### config.mk
export PLATFORM = asap7
export DESIGN_NAME = fifo_rd_ptr_ctrl_flat
export DESIGN_NICKNAME = d
export VERILOG_FILES = /design/src/rtl/fifo_rd_ptr_ctrl_if.sv /design/src/rtl/fifo_rd_ptr_ctrl.sv /design/src/flat_wrapper.sv
export SDC_FILE = /design/constraint.sdc
export NUM_CORES = 1
export LEC_CHECK = 0
export BUFFER_PORTS_ARGS = -buffer_cell BUFx2_ASAP7_75t_R
export CORE_MARGIN = 1.5
export CORE_UTILIZATION = 50
export CORNER = BC
export DETAILED_ROUTE_END_ITERATION = 10
export HOLD_SLACK_MARGIN = 2.0
export PLACE_DENSITY = 0.76
export SLEW_MARGIN = 20
export SYNTH_ARGS = -nofsm -noshare
export SYNTH_HDL_FRONTEND = slang
export SYNTH_SLANG_ARGS = --single-unit
### constraint.sdc
# times in ps, capacitances in fF
create_clock -name clk -period 330 [get_ports clk]
set_clock_uncertainty 20 [all_clocks]
set_input_delay 33 -clock clk [delete_from_list [all_inputs] [get_ports clk]]
set_output_delay 33 -clock clk [all_outputs]
set_load 5 [all_outputs]
### src/rtl/fifo_rd_ptr_ctrl_if.sv
// Read-side bundle between the FIFO read-pointer controller and its neighbours.
// Signals:
//   read         consumer read request
//   g_wr_ptr     gray write pointer from the write side, unsynchronised
//   g_rd_ptr     registered gray read pointer returned to the write side
//   b_rd_ptr     registered binary read pointer
//   mem_rd_addr  storage read address
//   mem_rd_en    storage read strobe
//   rd_valid     storage data for the accepted read is valid this cycle
//   empty        no readable entries
//   almost_empty level at or below the almost-empty threshold
//   level        visible entry count
//   underflow    one-cycle pulse after a read request while empty
// Modports: slave = pointer controller, master = consumer/write-side view.
interface fifo_rd_ptr_ctrl_if #(
    parameter int unsigned N = 4
);
    logic         read;
    logic [N-1:0] g_wr_ptr;
    logic [N-1:0] g_rd_ptr;
    logic [N-1:0] b_rd_ptr;
    logic [N-2:0] mem_rd_addr;
    logic         mem_rd_en;
    logic         rd_valid;
    logic         empty;
    logic         almost_empty;
    logic [N-1:0] level;
    logic         underflow;

    modport slave (
        input  read,
        input  g_wr_ptr,
        output g_rd_ptr,
        output b_rd_ptr,
        output mem_rd_addr,
        output mem_rd_en,
        output rd_valid,
        output empty,
        output almost_empty,
        output level,
        output underflow
    );

    modport master (
        output read,
        output g_wr_ptr,
        input  g_rd_ptr,
        input  b_rd_ptr,
        input  mem_rd_addr,
        input  mem_rd_en,
        input  rd_valid,
        input  empty,
        input  almost_empty,
        input  level,
        input  underflow
    );
endinterface

### src/rtl/fifo_rd_ptr_ctrl.sv
// Read-side pointer controller for the gray-coded FIFO.
// Synchronises the write side's gray pointer, derives empty/level/almost_empty,
// drives the storage read address/strobe and returns its own gray read pointer.
// Ports:
//   clk    sole clock, rising edge
//   reset  asynchronous, active-low reset
//   bus    fifo_rd_ptr_ctrl_if.slave (read, g_wr_ptr in; pointers, flags, strobes out)
// Parameters:
//   N           pointer width (N-1 address bits plus wrap bit), depth = 2^(N-1)
//   SYNC_STAGES synchroniser depth on the incoming gray write pointer (2..3)
//   AE_THRESH   almost_empty asserted when level <= AE_THRESH
module fifo_rd_ptr_ctrl #(
    parameter int unsigned N           = 4,
    parameter int unsigned SYNC_STAGES = 2,
    parameter int unsigned AE_THRESH   = 1
) (
    input logic               clk,
    input logic               reset,
    fifo_rd_ptr_ctrl_if.slave bus
);

    logic [N-1:0] sync_q [SYNC_STAGES];
    logic [N-1:0] g_wr_sync;
    logic [N-1:0] b_wr_sync;

    logic [N-1:0] b_rd_ptr_q, b_rd_ptr_d;
    logic [N-1:0] g_rd_ptr_q, g_rd_ptr_d;
    logic         rd_valid_q, underflow_q;
    logic         underflow_d;

    logic [N-1:0] b_rd_inc;
    logic [N-1:0] level;
    logic         empty;
    logic         accept;

    // Plain flop chain: nothing may sit between stages or the gray
    // single-bit-change guarantee across the crossing is lost.
    always_ff @(posedge clk or negedge reset) begin
        if (!reset) begin
            for (int i = 0; i < int'(SYNC_STAGES); i++) begin
                sync_q[i] <= '0;
            end
        end else begin
            sync_q[0] <= bus.g_wr_ptr;
            for (int i = 1; i < int'(SYNC_STAGES); i++) begin
                sync_q[i] <= sync_q[i-1];
            end
        end
    end

    assign g_wr_sync = sync_q[SYNC_STAGES-1];

    // Gray to binary: bit i is the XOR of all gray bits at or above i.
    always_comb begin
        b_wr_sync = '0;
        for (int i = 0; i < int'(N); i++) begin
            b_wr_sync[i] = ^(g_wr_sync >> i);
        end
    end

    // Full-width compare: the wrap bit distinguishes empty from full.
    assign empty  = (b_wr_sync == b_rd_ptr_q);
    assign level  = b_wr_sync - b_rd_ptr_q;
    assign accept = bus.read && !empty;

    always_comb begin
        b_rd_inc    = b_rd_ptr_q + N'(1);
        b_rd_ptr_d  = b_rd_ptr_q;
        g_rd_ptr_d  = g_rd_ptr_q;
        underflow_d = bus.read && empty;
        if (accept) begin
            b_rd_ptr_d = b_rd_inc;
            g_rd_ptr_d = b_rd_inc ^ (b_rd_inc >> 1);
        end
    end

    always_ff @(posedge clk or negedge reset) begin
        if (!reset) begin
            b_rd_ptr_q  <= '0;
            g_rd_ptr_q  <= '0;
            rd_valid_q  <= 1'b0;
            underflow_q <= 1'b0;
        end else begin
            b_rd_ptr_q  <= b_rd_ptr_d;
            g_rd_ptr_q  <= g_rd_ptr_d;
            rd_valid_q  <= accept;
            underflow_q <= underflow_d;
        end
    end

    assign bus.g_rd_ptr     = g_rd_ptr_q;
    assign bus.b_rd_ptr     = b_rd_ptr_q;
    assign bus.mem_rd_addr  = b_rd_ptr_q[N-2:0];
    assign bus.mem_rd_en    = accept;
    assign bus.rd_valid     = rd_valid_q;
    assign bus.empty        = empty;
    assign bus.level        = level;
    assign bus.almost_empty = (32'(level) <= AE_THRESH);
    assign bus.underflow    = underflow_q;

endmodule

### src/flat_wrapper.sv
// flat-port wrapper written by rule: the top's interface ports become plain ports
module fifo_rd_ptr_ctrl_flat 
#(
    parameter int unsigned N           = 4,
    parameter int unsigned SYNC_STAGES = 2,
    parameter int unsigned AE_THRESH   = 1
)
  (clk, reset, bus_read, bus_g_wr_ptr, bus_g_rd_ptr, bus_b_rd_ptr, bus_mem_rd_addr, bus_mem_rd_en, bus_rd_valid, bus_empty, bus_almost_empty, bus_level, bus_underflow);
  fifo_rd_ptr_ctrl_if #(.N(N)) bus_i ();
  input logic clk;
  input logic reset;
  input wire logic [$bits(bus_i.read)-1:0] bus_read;
  input wire logic [$bits(bus_i.g_wr_ptr)-1:0] bus_g_wr_ptr;
  output wire logic [$bits(bus_i.g_rd_ptr)-1:0] bus_g_rd_ptr;
  output wire logic [$bits(bus_i.b_rd_ptr)-1:0] bus_b_rd_ptr;
  output wire logic [$bits(bus_i.mem_rd_addr)-1:0] bus_mem_rd_addr;
  output wire logic [$bits(bus_i.mem_rd_en)-1:0] bus_mem_rd_en;
  output wire logic [$bits(bus_i.rd_valid)-1:0] bus_rd_valid;
  output wire logic [$bits(bus_i.empty)-1:0] bus_empty;
  output wire logic [$bits(bus_i.almost_empty)-1:0] bus_almost_empty;
  output wire logic [$bits(bus_i.level)-1:0] bus_level;
  output wire logic [$bits(bus_i.underflow)-1:0] bus_underflow;
  assign bus_i.read = bus_read;
  assign bus_i.g_wr_ptr = bus_g_wr_ptr;
  assign bus_g_rd_ptr = bus_i.g_rd_ptr;
  assign bus_b_rd_ptr = bus_i.b_rd_ptr;
  assign bus_mem_rd_addr = bus_i.mem_rd_addr;
  assign bus_mem_rd_en = bus_i.mem_rd_en;
  assign bus_rd_valid = bus_i.rd_valid;
  assign bus_empty = bus_i.empty;
  assign bus_almost_empty = bus_i.almost_empty;
  assign bus_level = bus_i.level;
  assign bus_underflow = bus_i.underflow;
  fifo_rd_ptr_ctrl #(.N(N), .SYNC_STAGES(SYNC_STAGES), .AE_THRESH(AE_THRESH)) u_core (.clk(clk), .reset(reset), .bus(bus_i));
endmodule
## After elaboration in Yosys (flattened, before gate mapping)

Cells that the tools add are included.

- Logic and storage cells: 18
- Output and inout port bits: 20
- Input bits: 7
- Bits in registers: 18

- $add $sub $neg: 2
- Equality and inequality tests: 1
- Bitwise operators: 1
- Order comparisons: 1
- Reduce and logical (&&, ||, !) cells: 7

Operator list:

| cell | number |
|---|---|
| XOR reduction 4 bit | 4 |
| adder 4 x 1 -> 4 bit (second input constant) | 1 |
| equality test 4 bit | 1 |
| <= comparator 4 x 1 -> 1 bit (second input constant) | 1 |
| subtractor 4 bit | 1 |
| bitwise XOR 4 x 3 -> 4 bit | 1 |
| logical AND 1 bit | 2 |
| logical NOT 1 bit | 1 |

## Logic depth before layout (Yosys ltp)

Gate-level depths: netlist of the first run.

- Depth in word-level cells: 4
- Mapped depth: 8
- Depth with buffers taken out: 7

## Worst setup path before layout of the first run

No wires, ideal clock.

- Path kind: reg-to-output
- From: register u_core.sync_q, in the netlist u_core.g_wr_sync[3]
- To: output port bus_almost_empty
- Data required time: 277.0 ps
- Cell stages (with the launch flop): 8
- Setup slack: 46.4 ps
- Path buffers: 0
- Arrival time: 230.6 ps
- Cell sequence: DFFASRHQNx1 XNOR2x1 XNOR2x1 OR2x2 FAx1 XNOR2x2 XNOR2x2 NOR3x1

- Longest elaborated chain between the ends: 3
- Elaborated cells between the ends (all ways): 6
- Those cells by class: add/sub (1); order compare (1); reduce/logical (4)

RTL lines:

| item | line | source |
|---|---|---|
| from (decl) | fifo_rd_ptr_ctrl.sv:22 | `logic [N-1:0] sync_q [SYNC_STAGES];` |
| from (signal, indexed assignment) | fifo_rd_ptr_ctrl.sv:46 | `sync_q[i] <= sync_q[i-1];` |
| XOR reduction 4 bit | fifo_rd_ptr_ctrl.sv:57 | `b_wr_sync[i] = ^(g_wr_sync >> i);` |
| subtractor 4 bit * | fifo_rd_ptr_ctrl.sv:63 | `assign level = b_wr_sync - b_rd_ptr_q;` |
| named net bus_level[2] | flat_wrapper.sv:21 | `output wire logic [$bits(bus_i.level)-1:0] bus_level;` |
| <= comparator 4 x 1 -> 1 bit * | fifo_rd_ptr_ctrl.sv:98 | `assign bus.almost_empty = (32'(level) <= AE_THRESH);` |
| to (decl) | flat_wrapper.sv:20 | `output wire logic [$bits(bus_i.almost_empty)-1:0] bus_almost_empty;` |

The timed path passes the listed nets; every way through them passes the cells marked *.

## Worst setup path in the final report of the first run

- From: register u_core.sync_q, in the netlist u_core.g_wr_sync[2]
- To: output port bus_almost_empty

- Longest elaborated chain between the ends: 3
- Elaborated cells between the ends (all ways): 5
- Those cells by class: add/sub (1); order compare (1); reduce/logical (3)

RTL lines:

| item | line |
|---|---|
| XOR reduction 4 bit | fifo_rd_ptr_ctrl.sv:57 |
| subtractor 4 bit * | fifo_rd_ptr_ctrl.sv:63 |
| <= comparator 4 x 1 -> 1 bit * | fifo_rd_ptr_ctrl.sv:98 |

Mark *: on every way between the ends. The rest lies on a longest branch, timed or not.

==> results of run 1 <==
==> state kept, by name, indices dropped and copies added, names as in the netlist <==
name	flops
u_core.bus.b_rd_ptr	4
u_core.bus.g_rd_ptr	3
u_core.bus.rd_valid	1
u_core.bus.underflow	1
u_core.g_wr_sync	4
u_core.sync_q	4
==> synth_stat cells, drive strengths merged <==
| cell type | number |
|---|---|
| FA | 1 |
| NAND2 | 2 |
| OR2 | 3 |
| AND3 | 4 |
| NAND3 | 1 |
| AO221 | 1 |
| AOI211 | 2 |
| AO22 | 1 |
| NOR2 | 3 |
| XNOR2 | 12 |
| NOR3 | 1 |
| XOR2 | 2 |
| AND4 | 1 |
| DFFASRHQN | 17 |
| AOI21 | 4 |
| OR3 | 2 |
| AND2 | 3 |
| AO21 | 5 |
| OAI21 | 1 |
| TIEHI | 1 |
| OA21 | 1 |
| INV | 19 |
| OAI22 | 1 |
| BUF | 9 |
==> layer usage <==
layer,wire length (microns),up-vias,track usage
M7,0,-,0
M6,0,0,0
M5,18,0,0.0222
M4,18,21,0.0148
M3,125,50,0.101
M2,79,503,0.0931
M1,-,381,-
==> stage by stage <==
stage | area, sq um | cells | total power [mW] | utilization | setup slack, ps
after CTS | 19.1 | 189 | 0.512 | 0.695 | 2.18
after global routing | 19.2 | 191 | 0.527 | 0.701 | 11.5
after floorplan | 15.3 | 113 | 0.413 | - | 46.4
after detailed placement | 17.5 | 168 | 0.469 | 0.638 | 34.8
after global placement | 17.5 | 168 | 0.466 | 0.638 | 39.7
final | 19.2 | 191 | 0.508 | 0.701 | 20.1
==> final cells by class <==
cell class	instances	area (sq um)	area share
clock buffers	4	0.292	0.0152
inverters	19	0.860	0.0447
tie cells	17	0.744	0.0387
well taps	38	1.11	0.0576
repair buffers	45	3.34	0.174
flip-flops and latches	17	6.44	0.335
multi-input cells	51	6.44	0.335
==> logic make-up (layout without fill, tap and decap cells) <==
group           after synthesis  after routing
other cells                   1             17
fa+ha+maj                     1              1
flops                        17             17
simple gates                 20             20
compound gates               16             16
buf+inv                      28             68
xor+xnor                     14             14
==> critical path, stage by stage (launching register included) <==
cell         delay [ps]
DFFASRHQNx1          52
XNOR2x1              27
XNOR2x1              21
OR2x2                21
FAx1                 19
XNOR2x2              27
XNOR2x2              27
NOR3x1               10
BUFx2                21
==> final timing paths <==
path / to / startpoint / slack [ps] / cells after the start
max reg2reg: u_core.bus.b_rd_ptr[1] / u_core.bus.b_rd_ptr[1] / 100 / 6
max: bus_almost_empty / u_core.g_wr_sync[2] / 20 / 8
max in group asynchronous: u_core.sync_q[7] / reset / 269 / 3
min in group clk: u_core.g_wr_sync[1] / u_core.sync_q[5] / 9 / 1
min: u_core.bus.g_rd_ptr[1] / reset / 5 / 3
min reg2reg: u_core.g_wr_sync[1] / u_core.sync_q[5] / 9 / 1
==> cell usage in the layout (no fill, tap or decap), drive strengths merged, types with 2 or more instances in the layout <==
cell / Yosys / final
AND2: 3 / 3
AND3: 4 / 4
AO21: 5 / 5
AOI21: 4 / 4
AOI211: 2 / 2
BUF: 9 / 49
DFFASRHQN: 17 / 17
INV: 19 / 19
NAND2: 2 / 2
NOR2: 3 / 3
OR2: 3 / 3
OR3: 2 / 2
TIEHI: 1 / 17
XNOR2: 12 / 12
XOR2: 2 / 2
==> power by group through the flow <==
stage	clock (mW)	combinational, mW	sequential (mW)
global placement	0	0.328	0.137
detailed placement	0	0.331	0.138
CTS	0.0404	0.336	0.135
finish	0.0393	0.334	0.135
global route	0.0422	0.348	0.137
floorplan	0	0.302	0.111
==> timing repair <==
action,4_1_cts,5_1_grt
hold buffers,15,0
setup buffers,2,2
endpoints found under the hold margin,22,0
pin swaps,0,2
gates resized for setup,0,0
endpoints found under the setup margin,1,1
==> metrics list, run 1 <==
- Area share of the largest cell type after synthesis: 0.442
* Xor-xnor portion of the synthesized cell area: 0.158
* Flops & latches, synth: 17
* Number of clock buffers inserted by TritonCTS: 3
- Clock transition at path regs: 21 ps
- The fraction of the mapped netlist area in compound gates came to 0.131.
- The final layout contains about 160 nets.
- For this block, the via count after detailed routing is about 960.
- In the final layout, the share of cells above drive strength 1 is 0.458.
- The number of pins with negative max-slew slack in the final report was 0.
* GP Congestion: roughly 0.47
* CP Capture Type: primary output
- The number of different library cells used by synthesis comes to 33.
- First drt pass iteration count: 2
- Pin count of the biggest net entering global routing: 18
* Max Cap Viol: 0
* Starting utilization of the core area: 0.532
- Min Tclk post-route: between 300 and 400 ps
- The filler cells instantiated in the layout total about 150.
* Critical path class: flop to primary output
- Slew at the pin closest to its max-slew limit: roughly 70 ps
- Initial DRC count: between 40 and 50
- The cell count after synthesis came out at 97.
- In this run the horizontal extent of the chip is between 8 and 9 microns.
- P per Cell Area: around 26000 nW/um^2
- In this run the count of I/O pins placed on the die edge is 27.
- The number of global-route vias before repair came to slightly above 1000.
- The share of total power dissipated in combinational logic is 0.658.
- In this run the number of H-tree levels came out at 1.
* Setup TNS: 0 ps
* Clock Power Share: 0.077
- Worst rel slew slack: 0.780
- Core Box Area: roughly 27 sq um
- Yosys warning total: 1
- Hold is met by about 5.4 ps.
- Setup crit start kind: flop
- Setup violations remaining at the end of the flow were counted as 0.
* Syn_area_per_cell: between 0.15 and 0.2 sq um
- The clock passes through at most 2 buffers.
- TritonCTS sink count: 17
* Post-detailed-routing wire length: ~240 microns
- The synthesized netlist occupies a cell area of between 10 and 15 sq um.
- Simple logic cell fraction of the synthesized area: 0.139
* Dpl hpwl: approximately 190 microns
- In this run the remaining antenna-violating nets after routing total 0.
- Adder-cell area share of the yosys netlist: 0.0140
- TritonCTS clock tree: built
* Synth-to-layout area growth: 31.9%
* Number of placement rows: 19
- Peak ir drop on the vdd network: ~12 mV
* Power share of the sequential group: 0.265
* Cell internal pwr: 0.265 mW
- Antenna diode count: 0
* Dominant combinational cell family by area after synthesis: XOR/XNOR gates
- Static timing analysis puts the maximum clock frequency at ~3200 MHz.
- Proportion of synthesized chip area in sequential cells: 0.442
- In the routed layout, each cell is associated on average with a via count of ~5.
- Global-route wire length before repair: 429 microns
- The analysis attributes to cell leakage a power of around 9.5 nW.
- In this run the power spent charging and discharging nets is 0.243 mW.
- After detailed routing, the average wire length per cell comes to approximately 1.3 microns.
- For this run, the total global-route usage over all layers was measured as 0.0475.
- For this run, design rule violations remaining after detail routing come to 0.
- Clock insertion delay at the later pin of the skew report: about 32 ps
- Data arrives at the worst endpoint at between 200 and 300 ps.
* Biggest area consumer among synthesized cells: DFFASRHQNx1
* Type of the most critical hold path: input pin to async pin
* Die ar.: ~70 sq um
- Measured along the y axis, the die boundary spans around 8.4 microns.
* Unrepaired setup endpoints after global routing: false
- Largest cells by area after synthesis: DFFASRHQNx1 (44%), XNOR2x2 (9.9%), INVx1 (5.1%)
- The hold violation count in the final report came to 0.
- The run finished with clean final reports.
- The count of buffers added on input and output ports is 26.
* Final period utilization: 0.939
- Net switching fraction of the power: 0.478
- Along the worst path, the maximum fanout reaches 4.
- The cell sitting at the root of the clock tree is a BUFx2.
* Required time worst endpoint: 277 ps
* Sum of overflow across all layers after global routing: 0
Power figures use the tool's default switching activity.
==> inputs of run 2 (changes only) <==
--- a/config.mk
+++ b/config.mk
@@ -9,7 +9,9 @@
 export CORE_MARGIN = 1.5
 export CORE_UTILIZATION = 50
 export CORNER = BC
+export CTS_CLUSTER_DIAMETER = 20
 export DETAILED_ROUTE_END_ITERATION = 10
+export GPL_TIMING_DRIVEN = 0
 export HOLD_SLACK_MARGIN = 2.0
 export PLACE_DENSITY = 0.76
 export SLEW_MARGIN = 20
==> constraint.sdc (replaced) <==
# times in ps, capacitances in fF
create_clock -name clk -period 330 [get_ports clk]
set_clock_uncertainty 20 [all_clocks]
set_input_delay 33 -clock clk [delete_from_list [all_inputs] [get_ports clk]]
set_output_delay 33 -clock clk [all_outputs]
set_load 10 [all_outputs]
==> run 2 against run 1 <==
Die area stayed put. Largest power group unchanged. Sequential power is 19% lower. Critical endpoint unchanged. Final area is 3.2% higher.
==> metrics list, run 2 (synthesis gave the netlist of run 1 again) <==
* Run status: completed
* Required time worst endpoint: 277 ps (about the same)
* Amount of wire on M3 after detailed routing: 128 microns (+2.4%)
- The count of instances resized after the clock tree is built is 0 (unchanged).
* Number of vias per cell: 5.06 (+1.1%)
- The number of inserted diodes came to 0 (unchanged).
- The worst ir drop on vdd came to 18.2 mV (+55%).
* TritonCTS sink count: 17 (unchanged)
- The core box area was 27.4 sq um (unchanged).
* F_max: 3140 MHz (-2.8%)
- CTS placed an instance of BUFx2 at the clock tree root.
- Critical path class: flop to primary output
* Overall die width: 8.40 microns (unchanged)
- The HPWL after detailed placement was 197 microns (+1.8%).
- Type of the most critical hold path: input pin to async pin
- Clock insertion delay at the later pin of the skew report: 32 ps (about the same)
* TritonCTS clock tree: built
- Setup TNS: 0 ps (unchanged)
- Net count, final: 169 (+4.3%)
- The library cell used most frequently in the layout, excluding fill and tap cells, is BUFx2.
- Number of clock buffers inserted by TritonCTS: 3 (unchanged)
- The final RePlAce weighted congestion is 0.463 (-1.9%).
- CP Capture Type: primary output
- Die height: 8.40 microns (unchanged)
* DRC: 0 (unchanged)
- The clock transition at the registers of the reported paths was 21 ps (about the same).
- The remaining antenna violation count is 0 (unchanged).
- Max-slew violations: 0 (unchanged)
- Starting utilization of the core area: 0.532 (unchanged)
- The detailed-route via count is 1001 (+4.8%).
- CP Data Arrival Time: 266 ps (+9 ps)
* WL M2: 77 microns (-2.5%)
* Global-route wire length before repair: 429 microns (unchanged)
- STA classifies the critical path startpoint as a flop.
- Number of top-level design ports: 27 (unchanged)
- The power per unit of standard cell area is 31500 nW/um^2 (+19%).
- The H-tree depth reported by CTS is 1 (unchanged).
- The slowest stage of the critical path belongs to the cell DFFASRHQNx1.
- The actual transition at the worst max-transition pin is 54.2 ps (-16.2 ps).
- Avg WL per Cell: 1.24 microns (-1.9%)
* Share of cells above drive strength 1: 0.481 (+0.0237)
- Reported leakage power: 9.89 nW (+4.4%)
* Min Tclk post-route: 319 ps (+8.77 ps)
* Number of global-route vias before repair: 1026 (+0.098%)
* Number of I/O port buffers: 26 (unchanged)
- Traced cell by cell, the critical path runs through XNOR2x1 > XNOR2x1 > OR2x2 > FAx1 > XNOR2x2 > XNOR2x2 > NOR3x1 > BUFx2.
- Initial DRC count: 32 (-29%)
- First drt pass iteration count: 2 (unchanged)
- The largest net degree at the start of global routing was 18 (unchanged).
* Count of endpoints failing setup in the final report: 0 (unchanged)
- The delay of the slowest cell on the worst path was 55 ps (+2 ps).
- Unrepaired setup endpoints after global routing: false
* Die ar.: 70.6 sq um (unchanged)
- The largest fanout on the critical path is 4 (unchanged).
* Global Route Usage Sum: 0.0467 (-0.000815)
- Final hold viol count: 0 (unchanged)
- The M4 wirelength from detailed routing came to 18 microns (unchanged).
- Worst rel slew slack: 0.831 (+0.0506)
* Post-detailed-routing wire length: 245 microns (+1.7%)
* Final total power: 0.626 mW (+23%)
* Number of buffers on the longest clock path: 2 (unchanged)
* Final period utilization: 0.966 (+0.0266)
- The library cells used most frequently in the layout, excluding fill and tap cells, are BUFx2 (51), INVx1 (17), DFFASRHQNx1 (17), TIEHIx1 (17), XNOR2x2 (9).
* Sum of overflow across all layers after global routing: 0 (unchanged)
- Number of placement rows: 19 (unchanged)
- Max Cap Viol: 0 (unchanged)
- Synth-to-layout area growth: 36.1%
run 2: changes by cell type in the layout (fill, tap and decap cells not counted), sizes merged:
cell,previous run,this run
BUF,49,56
run 2: per-layer routing:
| metal | part of all wire | track usage | vias to the layer above |
|---|---|---|---|
| M4 | 0.073 | 0.0154 | 22 |
| M3 | 0.52 | 0.103 | 52 |
| M2 | 0.31 | 0.0878 | 534 |
| M7 | 0 | 0 | - |
| M1 | - | - | 393 |
| M6 | 0 | 0 | 0 |
| M5 | 0.082 | 0.0198 | 0 |
run 2: repair_timing:
action | 4_1_cts | 5_1_grt
hold endpoints to repair | 22 | 0
setup buffers | 2 | 0
setup endpoints to repair | 1 | 0
hold buffers | 15 | 0
run 2: final timing paths:
| path | startpoint | to | slack (ps) | depth (start not counted) |
|---|---|---|---|---|
| worst max-delay path | u_core.g_wr_sync[2] | bus_almost_empty | 11 | 8 |
| max in group asynchronous | reset | u_core.g_wr_sync[2] | 270 | 3 |
| min in group clk | bus_read | u_core.bus.underflow | 11 | 3 |
| worst min-delay path | reset | u_core.bus.underflow | 6 | 3 |
| worst max register to register | u_core.g_wr_sync[2] | u_core.bus.g_rd_ptr[0] | 103 | 7 |
| worst min register to register | u_core.sync_q[6] | u_core.g_wr_sync[2] | 12 | 1 |
run 2: per-stage QoR:
step	setup slack, ps	util	std cells	area, sq um	hold WS [ps]
after floorplan	23.1	-	113	15.3	-3.90
after global placement	32.5	0.667	177	18.3	11.0
after detailed placement	29.8	0.667	177	18.3	11.7
after CTS	10.5	0.724	198	19.8	6.18
after global routing	3.53	0.724	198	19.8	4.99
final	11.4	0.724	198	19.8	5.69
run 2: power by group:
part	switching [mW]	internal [mW]	total [mW]
Combinational	0.307	0.170	0.477
Clock	0.0235	0.0162	0.0397
Sequential	0.0120	0.0973	0.109
Total	0.342	0.283	0.626
run 2: layout make-up:
class / instances / area (sq um)
buffer: 9 / 0.787
clock buffer: 4 / 0.292
fill: 145 / 7.58
inverter: 19 / 0.860
multi-input combinational: 51 / 6.44
sequential: 17 / 6.44
tap: 38 / 1.11
tie: 17 / 0.744
timing repair buffer: 43 / 3.16
run 2: critical path, delay by kind of cell (launching register included):
kind	cells	cell delay, ps
XOR/XNOR	4	101
buffers and inverters	1	27
flip-flops	1	55
AND/OR/NAND/NOR	2	30
adder cells (fa/ha/maj)	1	19
==> inputs of run 3 (changes only) <==
--- a/config.mk
+++ b/config.mk
@@ -11,8 +11,8 @@
 export CORNER = BC
 export CTS_CLUSTER_DIAMETER = 20
 export DETAILED_ROUTE_END_ITERATION = 10
-export GPL_TIMING_DRIVEN = 0
 export HOLD_SLACK_MARGIN = 2.0
+export MAX_ROUTING_LAYER = M5
 export PLACE_DENSITY = 0.76
 export SLEW_MARGIN = 20
 export SYNTH_ARGS = -nofsm -noshare
==> run 3 against run 2 <==
Critical endpoint unchanged. Register-to-register slack got worse by 3 ps. Largest cell class unchanged. Final area fell by 2.6%. Setup slack got worse by 2.1 ps. Highest routed layer unchanged.
==> metrics list, run 3 (synthesis gave the netlist of run 1 again) <==
- The standby leakage power was 9.55 nW (-3.5%).
* Residual antenna-violating net count after detailed routing: 0 (unchanged)
- Number of gates resized after CTS: 0 (unchanged)
- The chip width was 8.40 microns (unchanged).
- The total routed wire length on the M2 layer came to 83 microns (+7.8%).
- P per Cell Area: 31400 nW/um^2 (-0.54%)
* Net count, final: 163 (-3.6%)
- Commonest non-fill, non-tap cells in the layout: BUFx2 (45), INVx1 (17), DFFASRHQNx1 (17), TIEHIx1 (17), XNOR2x2 (9)
* CP Capture Type: primary output
- Setup TNS: 0 ps (unchanged)
- Fraction of the core area covered by cells at the end of the flow: 0.704 (-0.0191)
* Run status: completed
* Number of top-level design ports: 27 (unchanged)
- The number of optimization iterations in the first detailed-route pass came to 2 (unchanged).
- The worst ir drop on vdd came to 14.8 mV (-19%).
- The total wire length came to 256 microns (+4.5%).
* H-Tree Depth: 1 (unchanged)
- Count of endpoints failing setup in the final report: 0 (unchanged)
- Post-route setup slack: 9.25 ps (-2.11 ps)
- Global-route wire length before repair: 417 microns (-2.8%)
* GP Congestion: 0.490 (+5.8%)
* Slew at the pin closest to its max-slew limit: 73.6 ps (+19.4 ps)
- The HPWL after detailed placement came to 203 microns (+3.2%).
* Synth-to-layout area growth: 32.5%
- Pin count of the biggest net entering global routing: 18 (unchanged)
* Critical path class: flop to primary output
* Peak fanout along the critical path: 4 (unchanged)
* Number of I/O port buffers: 26 (unchanged)
* F_max: 3120 MHz (-0.66%)
* Required time worst endpoint: 277 ps (about the same)
* Sum of overflow across all layers after global routing: 0 (unchanged)
- Area taken by flip-flops and latches: 6.44 sq um (unchanged)
- The violation count after the first detailed-routing iteration came to 38 (+19%).
* Starting utilization of the core area: 0.532 (unchanged)
- Number of global-route vias before repair: 1015 (-1.1%)
- Number of vias per cell: 4.99 (-1.3%)
- The count of unresolved DRC violations after routing came to 0 (unchanged).
* Final total power: 0.606 mW (-3.2%)
- Antenna diode count: 0 (unchanged)
- Setup crit start kind: flop
- Global Route Usage Sum: 0.0611 (+0.0144)
- Clock insertion delay at the later pin of the skew report: 32 ps (about the same)
- Final hold viol count: 0 (unchanged)
* Clock transition at path regs: 21 ps (about the same)
- Placement-stage worst setup slack: 28.0 ps (-1.82 ps)
* Min Tclk post-route: 321 ps (+2.11 ps)
- CP Data Arrival Time: 268 ps (+2 ps)
- TritonCTS clock tree: built
- The sum of M3 wire segment lengths after detailed routing was 140 microns (+9.4%).
* TritonCTS sink count: 17 (unchanged)
- The layout filler cell count came to 163 (+12%).
- The area occupied by multi-input gates came to 6.44 sq um (unchanged).
- Worst rel slew slack: 0.770 (-0.0606)
- Final period utilization: 0.972 (+0.00638)
- The share of final-layout standard cells stronger than drive strength 1 came to 0.461 (-0.0202).
- Die ar.: 70.6 sq um (unchanged)
* Number of placement rows: 19 (unchanged)
* Avg WL per Cell: 1.33 microns (+7.8%)
- Wire length on M4: 11 microns (-39%)
* Number of clock buffers inserted by TritonCTS: 3 (unchanged)
* Master cell of the clock root buffer: BUFx2
- The worst hold path belongs to the class input pin to async pin.
- Max Cap Viol: 0 (unchanged)
* Die height: 8.40 microns (unchanged)
* Max-slew violations: 0 (unchanged)
* Most common cell after layout, fill and taps aside: BUFx2
- Number of vias after detailed routing: 958 (-4.3%)
- The core box area is 27.4 sq um (unchanged).
* Number of buffers on the longest clock path: 2 (unchanged)
run 3: layout make-up:
type,instances,share of cell area
flip-flops and latches,17,0.334
multi-input cells,51,0.334
repair buffers,46,0.177
well taps,38,0.0574
inverters,19,0.0445
tie cells,17,0.0385
clock buffers,4,0.0151
run 3: final timing paths:
kind | start | endpoint | cells after the start | slack [ps]
min in group clk | u_core.sync_q[4] | u_core.g_wr_sync[0] | 1 | 11
min reg2reg | u_core.sync_q[4] | u_core.g_wr_sync[0] | 1 | 11
max | u_core.g_wr_sync[2] | bus_almost_empty | 8 | 9
max reg2reg | u_core.bus.b_rd_ptr[1] | u_core.bus.b_rd_ptr[1] | 6 | 100
max in group asynchronous | reset | u_core.g_wr_sync[2] | 3 | 269
min | reset | u_core.bus.g_rd_ptr[1] | 3 | 6
run 3: per-layer routing:
layer | track usage | share of wire
M2 | 0.0829 | 0.32
M3 | 0.108 | 0.55
M4 | 0.0136 | 0.043
M5 | 0.0228 | 0.082
M6 | - | 0
M7 | - | 0
run 3: what timing repair did:
item | 4_1_cts | 5_1_grt
setup buffers | 2 | 2
hold buffers | 15 | 0
endpoints found under the setup margin | 1 | 1
endpoints found under the hold margin | 22 | 0
pin swaps | 0 | 1
run 3: metrics by stage:
stage	std cells	hold WS (ps)	cell area (sq um)
global route	192	5.86	19.3
floorplan	113	-3.90	15.3
CTS	190	6.21	19.1
global placement	169	10.9	17.6
finish	192	5.63	19.3
detailed placement	169	11.1	17.6
run 3: critical path, cell delays in order, from the launching register on:
cell         delay (ps)
DFFASRHQNx1          50
XNOR2x1              27
XNOR2x1              25
OR2x2                23
FAx1                 19
XNOR2x2              27
XNOR2x2              27
NOR3x1               10
BUFx2                27
run 3: power by group:
| group | leakage (nW) | total, mW | internal (mW) | switching, mW |
|---|---|---|---|---|
| Sequential | 2.02 | 0.135 | 0.0975 | 0.0375 |
| Combinational | 7.35 | 0.432 | 0.153 | 0.279 |
| Clock | 0.174 | 0.0390 | 0.0162 | 0.0228 |
